### src/rtl/mac_int8_seq.sv
// mac_int8_seq: sequencer for one external combinational int8 Booth multiplier.
// Takes a job (start + length) and streams operand pairs to the multiplier at
// one pair per cycle. Each product is registered and summed into a signed
// ACC_W-bit accumulator. The sum and a sticky overflow flag are returned on a
// valid/ready result port.
module mac_int8_seq #(
    parameter int ACC_W = 32,
    parameter int LEN_W = 16
) (
    input  logic                    clk,
    input  logic                    rst,
    input  logic                    start,
    input  logic                    abort,
    input  logic [LEN_W-1:0]        cfg_len,
    input  logic                    in_valid,
    output logic                    in_ready,
    input  logic signed [8:0]       in_a,
    input  logic signed [7:0]       in_b,
    output logic signed [8:0]       mul_rs1,
    output logic signed [7:0]       mul_rs2,
    input  logic signed [16:0]      mul_res,
    output logic                    out_valid,
    input  logic                    out_ready,
    output logic signed [ACC_W-1:0] out_acc,
    output logic                    out_ovf,
    output logic                    busy
);

    typedef enum logic [1:0] {S_IDLE, S_RUN, S_DRAIN, S_DONE} state_t;

    state_t                  r_state;
    state_t                  w_next;
    logic [LEN_W-1:0]        r_cnt;
    logic [LEN_W-1:0]        r_len;
    logic signed [8:0]       r_rs1;
    logic signed [7:0]       r_rs2;
    logic signed [16:0]      r_prod;
    logic signed [ACC_W-1:0] r_acc;
    logic                    r_ovf;
    // r_v1: operands sit at the multiplier. r_v2: the product register holds a product.
    // r_v3: an accumulate has just completed.
    logic                    r_v1;
    logic                    r_v2;
    logic                    r_v3;

    logic                    w_start_ok;
    logic                    w_hs;
    logic                    w_last;
    logic                    w_empty;
    logic signed [ACC_W-1:0] w_prod_ext;
    logic signed [ACC_W-1:0] w_sum;
    logic                    w_add_ovf;

    assign w_start_ok = (r_state == S_IDLE) && start && !abort;
    assign w_hs       = in_valid && in_ready;
    assign w_last     = (r_cnt == r_len - LEN_W'(1));
    // DONE waits for r_v3 so that the result latency is fixed at 4 edges after the last accept.
    assign w_empty    = !r_v1 && !r_v2 && !r_v3;
    assign w_prod_ext = ACC_W'(r_prod);
    assign w_sum      = r_acc + w_prod_ext;
    // Signed overflow: the two addends have the same sign and the sum has the other sign.
    assign w_add_ovf  = (r_acc[ACC_W-1] == w_prod_ext[ACC_W-1]) &&
                        (w_sum[ACC_W-1] != r_acc[ACC_W-1]);

    // State register
    // NOTE: sequential state uses non-blocking (<=) so every flop samples pre-edge values.
    always_ff @(posedge clk or posedge rst) begin
        if (rst) r_state <= S_IDLE;
        else     r_state <= w_next;
    end

    // Next-state logic; abort takes priority in every state
    // NOTE: default assignment first, so that no path through the case infers a latch.
    always_comb begin
        w_next = r_state;
        unique case (r_state)
            S_IDLE:  if (w_start_ok) w_next = (cfg_len != '0) ? S_RUN : S_DRAIN;
            S_RUN:   if (abort) w_next = S_IDLE;
                     else if (w_hs && w_last) w_next = S_DRAIN;
            S_DRAIN: if (abort) w_next = S_IDLE;
                     else if (w_empty) w_next = S_DONE;
            S_DONE:  if (abort || out_ready) w_next = S_IDLE;
            default: w_next = S_IDLE;
        endcase
    end

    // Output decode from state; a pair offered in the abort cycle is refused
    always_comb begin
        in_ready  = (r_state == S_RUN) && (r_cnt < r_len) && !abort;
        out_valid = (r_state == S_DONE);
        busy      = (r_state != S_IDLE);
        out_acc   = r_acc;
        out_ovf   = r_ovf;
        mul_rs1   = r_rs1;
        mul_rs2   = r_rs2;
    end

    // Job length, accept counter and multiplier operand registers (operands hold when idle)
    always_ff @(posedge clk or posedge rst) begin
        if (rst) begin
            r_len <= '0;
            r_cnt <= '0;
            r_rs1 <= '0;
            r_rs2 <= '0;
        end else begin
            if (w_start_ok) begin
                r_len <= cfg_len;
                r_cnt <= '0;
            end else if (w_hs) begin
                r_cnt <= r_cnt + LEN_W'(1);
            end
            if (w_hs) begin
                r_rs1 <= in_a;
                r_rs2 <= in_b;
            end
        end
    end

    // Pipeline valid flags and product register; abort empties the pipeline
    always_ff @(posedge clk or posedge rst) begin
        if (rst) begin
            r_v1   <= 1'b0;
            r_v2   <= 1'b0;
            r_v3   <= 1'b0;
            r_prod <= '0;
        end else begin
            if (abort) begin
                r_v1 <= 1'b0;
                r_v2 <= 1'b0;
                r_v3 <= 1'b0;
            end else begin
                r_v1 <= w_hs;
                r_v2 <= r_v1;
                r_v3 <= r_v2;
            end
            if (r_v1) r_prod <= mul_res;
        end
    end

    // Accumulator with wrap-around and sticky overflow, both cleared on an accepted start
    always_ff @(posedge clk or posedge rst) begin
        if (rst) begin
            r_acc <= '0;
            r_ovf <= 1'b0;
        end else if (w_start_ok) begin
            r_acc <= '0;
            r_ovf <= 1'b0;
        end else if (r_v2) begin
            r_acc <= w_sum;
            if (w_add_ovf) r_ovf <= 1'b1;
        end
    end

endmodule

### config.mk
export PLATFORM = ihp-sg13g2
export DESIGN_NAME = mac_int8_seq
export DESIGN_NICKNAME = d
export VERILOG_FILES = /design/src/rtl/mac_int8_seq.sv
export SDC_FILE = /design/constraint.sdc
export NUM_CORES = 1
export LEC_CHECK = 0
export BUFFER_PORTS_ARGS = -buffer_cell sg13g2_buf_2
export CAP_MARGIN = 20
export CORE_UTILIZATION = 55
export DETAILED_ROUTE_END_ITERATION = 6
export MAX_ROUTING_LAYER = Metal4
export PLACE_DENSITY = 0.79
export RECOVER_POWER = 100
export SYNTH_ARGS = -nofsm -noshare
export SYNTH_HDL_FRONTEND = slang
export SYNTH_SLANG_ARGS = --single-unit
### constraint.sdc
create_clock -name clk -period 5.7 [get_ports clk]
set_clock_uncertainty 0.1 [all_clocks]
set_input_delay 0.285 -clock clk [delete_from_list [all_inputs] [get_ports clk]]
set_output_delay 0.285 -clock clk [all_outputs]
set_load 0.005 [all_outputs]
==> results of run 1 <==
power by group:
group | internal (uW) | total (uW) | switching, uW
Sequential | 1350 | 1550 | 206
Combinational | 368 | 733 | 364
Clock | 424 | 638 | 214
per-stage QoR:
| stage | util [%] | instances | total power (uW) |
|---|---|---|---|
| floorplan | - | 704 | 2063 |
| detailed placement | 60.96 | 806 | 2315 |
| global route | 64.37 | 831 | 3083 |
| CTS | 64.95 | 831 | 2965 |
| finish | 64.37 | 831 | 2925 |
| global placement | 60.96 | 806 | 2277 |
area by class of cell:
class / count / area, um2 / area share [%]
timing repair buffer: 152 / 1203 / 9.404
multi-input combinational: 523 / 5554 / 43.42
inverter: 27 / 147.0 / 1.149
clock inverter: 8 / 43.55 / 0.3404
sequential: 104 / 5095 / 39.83
clock buffer: 17 / 749.3 / 5.858
worst min-delay path by stage:
stage | from | slack (ps) | end
2_1_floorplan | r_cnt[15] | 190 | r_cnt[15]
3_3_place_gp | mul_rs2[2] | 210 | mul_rs2[2]
3_5_place_dp | mul_rs1[3] | 210 | mul_rs1[3]
4_1_cts | mul_res[12] | 30 | r_prod[12]
5_1_grt | mul_res[12] | 40 | r_prod[12]
6_report | mul_res[12] | 60 | r_prod[12]
cells by family after synthesis:
family | Yosys count
buf+inv | 77
mux | 49
compound gates | 125
simple gates | 300
xor+xnor | 49
flops | 104
cells in the final DEF (no fill, tap or decap), types with 10 or more instances in the layout:
cell | netlist | final
and2_1 | 12 | 12
xor2_1 | 25 | 25
buf_16 | 0 | 16
nand2b_1 | 29 | 29
mux2_1 | 49 | 49
inv_1 | 27 | 35
buf_2 | 7 | 55
a21oi_1 | 37 | 39
a22oi_1 | 11 | 11
nand4_1 | 14 | 14
nor4_1 | 23 | 23
o21ai_1 | 55 | 55
nand3b_1 | 11 | 11
buf_1 | 43 | 97
nor3_1 | 27 | 28
nor2b_1 | 15 | 15
nand2_1 | 52 | 52
nand3_1 | 19 | 19
xnor2_1 | 24 | 24
dfrbpq_1 | 104 | 104
a21o_1 | 11 | 11
nor2_1 | 66 | 66
or2_1 | 10 | 10
flip-flops by register name (all words and copies together) (netlist names), 2 cells and up:
name     flops
mul_rs1      9
mul_rs2      8
out_acc     32
r_cnt       16
r_len       16
r_prod      17
r_state      2
metal layers:
layer | share of wire, % | wire length (um) | vias to the layer above
Metal5 | 0 | 0 | -
Metal4 | 3.8 | 839 | 0
Metal3 | 45 | 9821 | 171
Metal2 | 52 | 11320 | 2469
Metal1 | - | - | 2773
worst register-to-register path, stage delays in order, from the launching register on:
cell and delay (ps):
dfrbpq_1 220, a22oi_1 110, o21ai_1 220, nand4_1 270, a21oi_1 200, o21ai_1 170, a21oi_1 230, buf_1 210
o21ai_1 180, a221oi_1 210, nor2b_1 80, mux2_1 130
==> impl_metrics.ini, run 1 <==
[drt]
detail-route-antenna-nets = 0
dr.pass1.iters = 4
drt_first_iter_violations = 497
post_drt_wl_per_cell_um = 26.45
vias = 5413
vias_per_cell = 6.514
detail_route.wirelength_mm = 21.98
drcViolationCount = 0

[grt]
metal4_usage_pct = 0.1867
antenna_found_initial = 0
grt_usage_pct = 13.50
grt-ovfl-total = 0
grt_use_metal3_pct = 15.16
grt_max_degree = 17
use_metal2_pct = 24.65
grt_pass1_vias = 5516
grt_pass1_wl_mm = 35.85
top_usage_layer = Metal2

[logic_synthesis]
yosys-top-cells-area = dfrbpq_1, mux2_1, o21ai_1
yosysTopAreaCellShare_pct = 45.53
post-synth-top-area-cell = dfrbpq_1
synth_cell_types = 29
syn-instance-count = 704
ys_ff_latch = 104
syn_nets = 760
synth-compound-area-share_pct = 11.20
yosys.area_share.simple_pct = 24.29
synth_seq_area_share_pct = 45.53
ys_warn_count = 1
synthMostInstantiatedCell = dfrbpq_1
syn_area_mm2 = 0.01119
synth_common_cells = dfrbpq_1, nor2_1, o21ai_1
synth_xor_area_share_pct = 6.357
syn_area_per_cell_um2 = 15.89
muxShareOfSynthArea_pct = 7.946
synth-main-ff-cell = dfrbpq_1
synth_comb_area_leader = simple AND/OR/NAND/NOR gates

[placed_design]
port_buffers = 108
placed_area_mm2 = 0.01211
pre_cts_ws_ps = 3445
hpwl_mm = 17.18
gp_congestion = 0.7333

[floorplanning]
core_area_mm2 = 0.01987
rows = 37
die_w_um = 177.6
ios = 109
die-area_mm2 = 0.03155
nWellTaps = 0
start_util_pct = 56.31
dieHeight_um = 177.6

[timing]
layout_setup_ws_ps = 3267
setup_tns_ps = 0
tightest_slew_ps = 524.2
drv_slew = 0
max_freq_mhz = 411.1
finalSetupViolCount = 0
period_minus_slack_ps = 2433
rsz0062_at_grt = false
fin_crit_sh_pct = 42.68
slew_headroom_pct = 79.09
drv_fanout = 1
hold_violations = 0
holdWs_ps = 55.79

[critical_path]
crit_end = out_acc[31]
path_cells = a22oi_1, o21ai_1, nand4_1, a21oi_1, o21ai_1, a21oi_1, buf_1, o21ai_1, a221oi_1, nor2b_1, mux2_1
cpLargestDelayFamily = compound AO/OA/AOI/OAI gates
cp.arrival_ps = 2510
cp_num_cells = 11
r2r_cells = 11
critPathLaunch = r_prod[1]
max_stage_delay_ps = 270
cp_max_fo = 7
critPathKind = reg2reg
cp.required_ps = 5780
rr_startpoint = r_prod[1]
cpMostUsedCell = o21ai_1
rrSetupSlack_ps = 3270
worst-path-buf-inv = 1
cp-end-kind = register
cpMaxStageDelayCell = nand4_1
cp-start-kind = register
r2r-end = out_acc[31]

[worst_hold_path]
min_delay_path_depth = 3
hold_path.class = in2reg

[cts]
clock-root-buffer = buf_8
cts_htree_levels = 4
clock_latency_ps = 300
cts_resized = 0
cts_tree = built
cts_setup_buffers = 0
cts_buffers = 17
ctsHoldBuffers = 0
clk_pin_slew_ps = 30
clock_sinks = 104
clock_path_buffers = 2

[pwr]
p_leak_uw = 0.5160
power_density_mw_per_mm2 = 228.7
ir_worst_vdd_v = 0.01005

[layout]
drive_above_1_share_pct = 8.664
n_fill_cell = 1005
fin_area_mm2 = 0.01279
antenna_cells = 0
syn_to_final_growth_pct = 14.32
nNetsFinal = 881

[job]
cap_violations = 0

[status]
violations = fanout limit
outcome = finished with violations
(Power assumes the default switching activity.)
==> run 2, diff against run 1 <==
- ABC_AREA: not set -> 1
- clock period: 5.7 -> 2.55 ns (I/O delays scaled with it)
==> run 2 against run 1 <==
Against the previous run:
- the run still ends with fanout limit unresolved
- count of clock-buffer cells in the layout did not move
- final cell count up 22%
- die area shrank 1.4%
- sequential share of layout area fell by 3.5 points
- highest routed layer unchanged
- critical path depth increased by 18
- global-route usage is 0.59 points lower
- critical endpoint is now out_acc[30]
- cell area is 9.7% higher
- combinational power grew to 3.4 times the previous value
==> impl_metrics.ini, run 2 <==
[timing]
slew_headroom_pct = 88.46
drv_fanout = 1
hold_violations = 0
period_minus_slack_ps = 2421
holdWs_ps = 53.37
layout_setup_ws_ps = 129.0
finalSetupViolCount = 0
max_freq_mhz = 413.1
tightest_slew_ps = 289.4
rsz0062_at_grt = true
fin_crit_sh_pct = 94.94
drv_slew = 0

[cts]
clock_path_buffers = 2
cts_tree = built
clock_latency_ps = 300
cts_htree_levels = 4
cts_buffers = 17
clock_sinks = 104
clock-root-buffer = buf_8
clk_pin_slew_ps = 30

[critical_path]
rrSetupSlack_ps = 130
rr_startpoint = r_prod[0]
r2r-end = out_acc[30]
cp-end-kind = register
cp-start-kind = register
r2r_cells = 29
critPathLaunch = r_prod[0]
critPathKind = reg2reg
cp.arrival_ps = 2490
cp_max_fo = 4
cpMaxStageDelayCell = dfrbpq_2
max_stage_delay_ps = 200
cpMostUsedCell = nand2_2
cp.required_ps = 2620

[grt]
grt_pass1_wl_mm = 34.23
grt_max_degree = 17
grt_usage_pct = 12.90
grt-ovfl-total = 0
grt_pass1_vias = 5592
antenna_found_initial = 0

[layout]
antenna_cells = 0
final_cells = 1015
nNetsFinal = 1065
largest_reg_flops = 32
drive_above_1_share_pct = 14.48
final-seq-area_mm2 = 0.005102
final_common_cell = inv_1
multi_input_area_mm2 = 0.005256
layout_common_cells = inv_1, buf_1, nand2_1, dfrbpq_1, nor2_1
final_util_pct = 71.11
n_fill_cell = 911
syn_to_final_growth_pct = 27.62

[drt]
vias_per_cell = 5.598
wl_metal4_um = 388
drcViolationCount = 0
detail-route-antenna-nets = 0
top_layer = Metal4
drt_first_iter_violations = 244
metal2_length_mm = 12.32
detail_route.wirelength_mm = 21.57
post_drt_wl_per_cell_um = 21.25
vias = 5682
wl_metal3_mm = 8.867
dr.pass1.iters = 4

[floorplanning]
ios = 109
nWellTaps = 0
start_util_pct = 55.72
core_area_mm2 = 0.01974
dieHeight_um = 176.4
die-area_mm2 = 0.03112
rows = 37
die_w_um = 176.4

[logic_synthesis]
synth-main-ff-cell = dfrbpq_1
ys_warn_count = 1
ys_ff_latch = 104
yosys-top-cells-area = dfrbpq_1, nand2_1, nor2_1
synth_cell_types = 25
post-synth-top-area-cell = dfrbpq_1
yosysTopAreaCellShare_pct = 46.33
syn_area_mm2 = 0.01100
synth_common_cells = nand2_1, dfrbpq_1, inv_1, nor2_1, o21ai_1
syn_area_per_cell_um2 = 14.19
synth_seq_area_share_pct = 46.33
synthMostInstantiatedCell = nand2_1
syn_nets = 831
syn-instance-count = 775

[placed_design]
dpl.cell_count = 906
gp_congestion = 0.6322
pre_cts_ws_ps = 140.0
hpwl_mm = 15.77
port_buffers = 108

[status]
violations = fanout limit
outcome = finished with violations

[pwr]
finalPower_uw = 7441
p_leak_uw = 0.4593
ir_worst_vdd_v = 0.01955
power_density_mw_per_mm2 = 530.2

[worst_hold_path]
whs_endpoint = r_cnt[12]
min_delay_path_depth = 5
min_from = in_valid
hold_path.class = in2reg

[job]
cap_violations = 0
[run 2: area by class of cell]
class	count	area share (%)
Clock buffer	17	5.339
Clock inverter	8	0.3103
Inverter	101	3.917
Multi-Input combinational cell	549	37.45
Sequential cell	104	36.35
Timing Repair Buffer	236	16.63
[run 2: routing by layer]
metal,track usage (%),vias up
Metal1,-,3059
Metal2,24.24,2533
Metal3,14.10,90
Metal4,0,0
Metal5,-,-
[run 2: worst max path at each step]
stage / to / slack, ps / cells past startpoint
6_report: out_acc[30] / 130 / 29
5_1_grt: out_acc[30] / -110 / 29
4_1_cts: out_acc[30] / 110 / 29
3_5_place_dp: out_acc[30] / 140 / 29
3_3_place_gp: out_acc[30] / 210 / 29
2_1_floorplan: mul_rs1[0] / 330 / 1
[run 2: worst max-delay path, delay by kind of cell, from the launching register on]
family                    cells  cell delay (ps)
AOI/OAI and AO/OA             1              140
xor gates and xnor gates      1               90
DFF                           1              200
and+or+nand+nor              27             1770
[run 2: cells by family after synthesis]
logic type                share of synthesized area, %
and+or+nand+nor                                  26.20
AOI/OAI and AO/OA                                11.17
muxes                                            5.115
DFF                                              46.33
xor gates and xnor gates                         4.752
buffers and inverters                            6.435
[run 2: timing repair]
action,in CTS,in global routing
resized for setup,0,18
setup buffers,0,33
setup endpoints to repair,0,8
hold endpoints to repair,54,0
hold buffers,52,0
[run 2: metrics by stage]
| step | setup TNS, ps | instance area, um2 |
|---|---|---|
| after floorplan | 0 | 11000 |
| after global placement | 0 | 12140 |
| after detailed placement | 0 | 12140 |
| after CTS | 0 | 13780 |
| after global routing | -372.7 | 14030 |
| final | 0 | 14030 |
[run 2: power by group]
| part | internal, uW | switching (uW) |
|---|---|---|
| Sequential | 3150 | 374 |
| Combinational | 1130 | 1370 |
| Clock | 948 | 476 |
==> run 3, diff against run 2 <==
- BUFFER_PORTS_ARGS: -buffer_cell sg13g2_buf_2 -> -buffer_cell sg13g2_buf_1
- CORE_ASPECT_RATIO: not set -> 1.4
- CORE_UTILIZATION: 55 -> 40
- PLACE_DENSITY: 0.79 -> not set
==> run 3 against run 2 <==
Against the previous run:
- the run still ends with fanout limit unresolved
- sequential cell count unchanged
- cell area down 2.0%
- final cell count down 1.8%
- critical path type unchanged
==> impl_metrics.ini, run 3 (synthesis results as in run 2) <==
[critical_path]
rr_startpoint = r_prod[0]
max_stage_delay_ps = 200
worst-path-buf-inv = 0
cpMaxStageDelayCell = dfrbpq_2
critPathLaunch = r_prod[0]
cp.required_ps = 2630
cp-end-kind = register
cpLargestDelayFamily = simple AND/OR/NAND/NOR gates
critPathKind = reg2reg
cp.arrival_ps = 2440
cpMostUsedCell = nand2_2
cp_max_fo = 4
cp-start-kind = register

[drt]
drcViolationCount = 0
vias = 5530
post_drt_wl_per_cell_um = 22.25
dr.pass1.iters = 4
detail_route.wirelength_mm = 22.19
drt_first_iter_violations = 198
wl_metal3_mm = 8.533
detail-route-antenna-nets = 0
wl_metal4_um = 409
vias_per_cell = 5.547
metal2_length_mm = 13.25

[pwr]
finalPower_uw = 7301
combPwrFrac_pct = 32.1
clkPwrFrac_pct = 19.7
p_seq_share_pct = 48.2
power_switching_uw = 2174
swShare_pct = 29.77
ir_worst_vdd_v = 0.01888
p_leak_uw = 0.8979
intPower_uw = 5127
power_density_mw_per_mm2 = 530.8

[placed_design]
hpwl_mm = 17.05
dpl.cell_count = 905
gp_congestion = 0.6377
port_buffers = 108
pre_cts_ws_ps = 112.7

[timing]
drv_slew = 0
drv_fanout = 1
hold_violations = 0
period_minus_slack_ps = 2360
tightest_slew_ps = 330.5
setup_tns_ps = 0
layout_setup_ws_ps = 189.6
max_freq_mhz = 423.7
slew_headroom_pct = 86.82
finalSetupViolCount = 0
rsz0062_at_grt = true
fin_crit_sh_pct = 92.56

[floorplanning]
rows = 51
die-area_mm2 = 0.04049
start_util_pct = 40.84
nWellTaps = 0
core_area_mm2 = 0.02693
die_w_um = 175.1
ios = 109
dieHeight_um = 231.2

[layout]
nNetsFinal = 1047
layout_common_cells = buf_1, inv_1, nand2_1
antenna_cells = 0
final_cells = 997
multi_input_area_mm2 = 0.005255
final_common_cell = buf_1
final-seq-area_mm2 = 0.005102
n_fill_cell = 1597
final_util_pct = 51.08
syn_to_final_growth_pct = 25.08
largest_reg_flops = 32
drive_above_1_share_pct = 6.219

[cts]
clk_pin_slew_ps = 30
cts_htree_levels = 4
clock_path_buffers = 2
clock-root-buffer = buf_8
clock_sinks = 104
cts_buffers = 17
clock_latency_ps = 300
cts_tree = built

[grt]
top_usage_layer = Metal2
grt_use_metal3_pct = 10.40
grt-ovfl-total = 0
use_metal2_pct = 20.66
metal4_usage_pct = 0.09908
grt_usage_pct = 10.39
grt_pass1_wl_mm = 35.37
grt_max_degree = 17
antenna_found_initial = 0
grt_pass1_vias = 5524

[job]
cap_violations = 0

[status]
outcome = finished with violations
violations = fanout limit

[worst_hold_path]
hold_path.class = in2reg
min_from = in_valid
[run 3: area by class of cell]
| type | instances | share of cell area (%) |
|---|---|---|
| multi-input cells | 549 | 38.20 |
| inverters | 101 | 3.997 |
| clock inverters | 8 | 0.3166 |
| flip-flops and latches | 104 | 37.09 |
| clock buffers | 17 | 5.448 |
| repair buffers | 218 | 14.95 |
[run 3: what timing repair did]
item                       4_1_cts  5_1_grt
setup endpoints to repair        0       18
hold endpoints to repair        54        0
setup buffers                    0       15
hold buffers                    52        0
resized for setup                0       14
[run 3: layer usage]
layer | vias up | share of wire [%]
Metal5 | - | 0
Metal4 | 0 | 1.8
Metal3 | 79 | 38
Metal2 | 2423 | 60
Metal1 | 3028 | -
[run 3: final timing paths]
check	endpoint	slack [ps]	depth (start not counted)
worst max-delay path	out_acc[30]	190	29
worst min-delay path	r_v1	50	3
worst max register to register	out_acc[30]	190	29
worst min register to register	out_ovf	200	2
max in group asynchronous	mul_rs1[1]	1680	4
min in group asynchronous	r_prod[12]	140	2
[run 3: power groups by stage]
| stage | registers [uW] | logic [uW] | clock network (uW) |
|---|---|---|---|
| after floorplan | 3450 | 1670 | 0 |
| after global placement | 3520 | 2240 | 0 |
| after detailed placement | 3530 | 2250 | 0 |
| after CTS | 3520 | 2320 | 1480 |
| after global routing | 3600 | 2650 | 1540 |
| final | 3520 | 2350 | 1440 |
[run 3: worst min-delay path, cell delays in order]
cell and delay, ps:
buf_1 70, nand2_2 80, inv_1 110
[run 3: per-stage QoR]
step / instance area (um2) / hold WS (ps)
2_1_floorplan: 11000 / 126.9
3_3_place_gp: 11940 / 191.4
3_5_place_dp: 11940 / 191.2
4_1_cts: 13580 / 86.33
5_1_grt: 13760 / 58.70
6_report: 13760 / 45.77
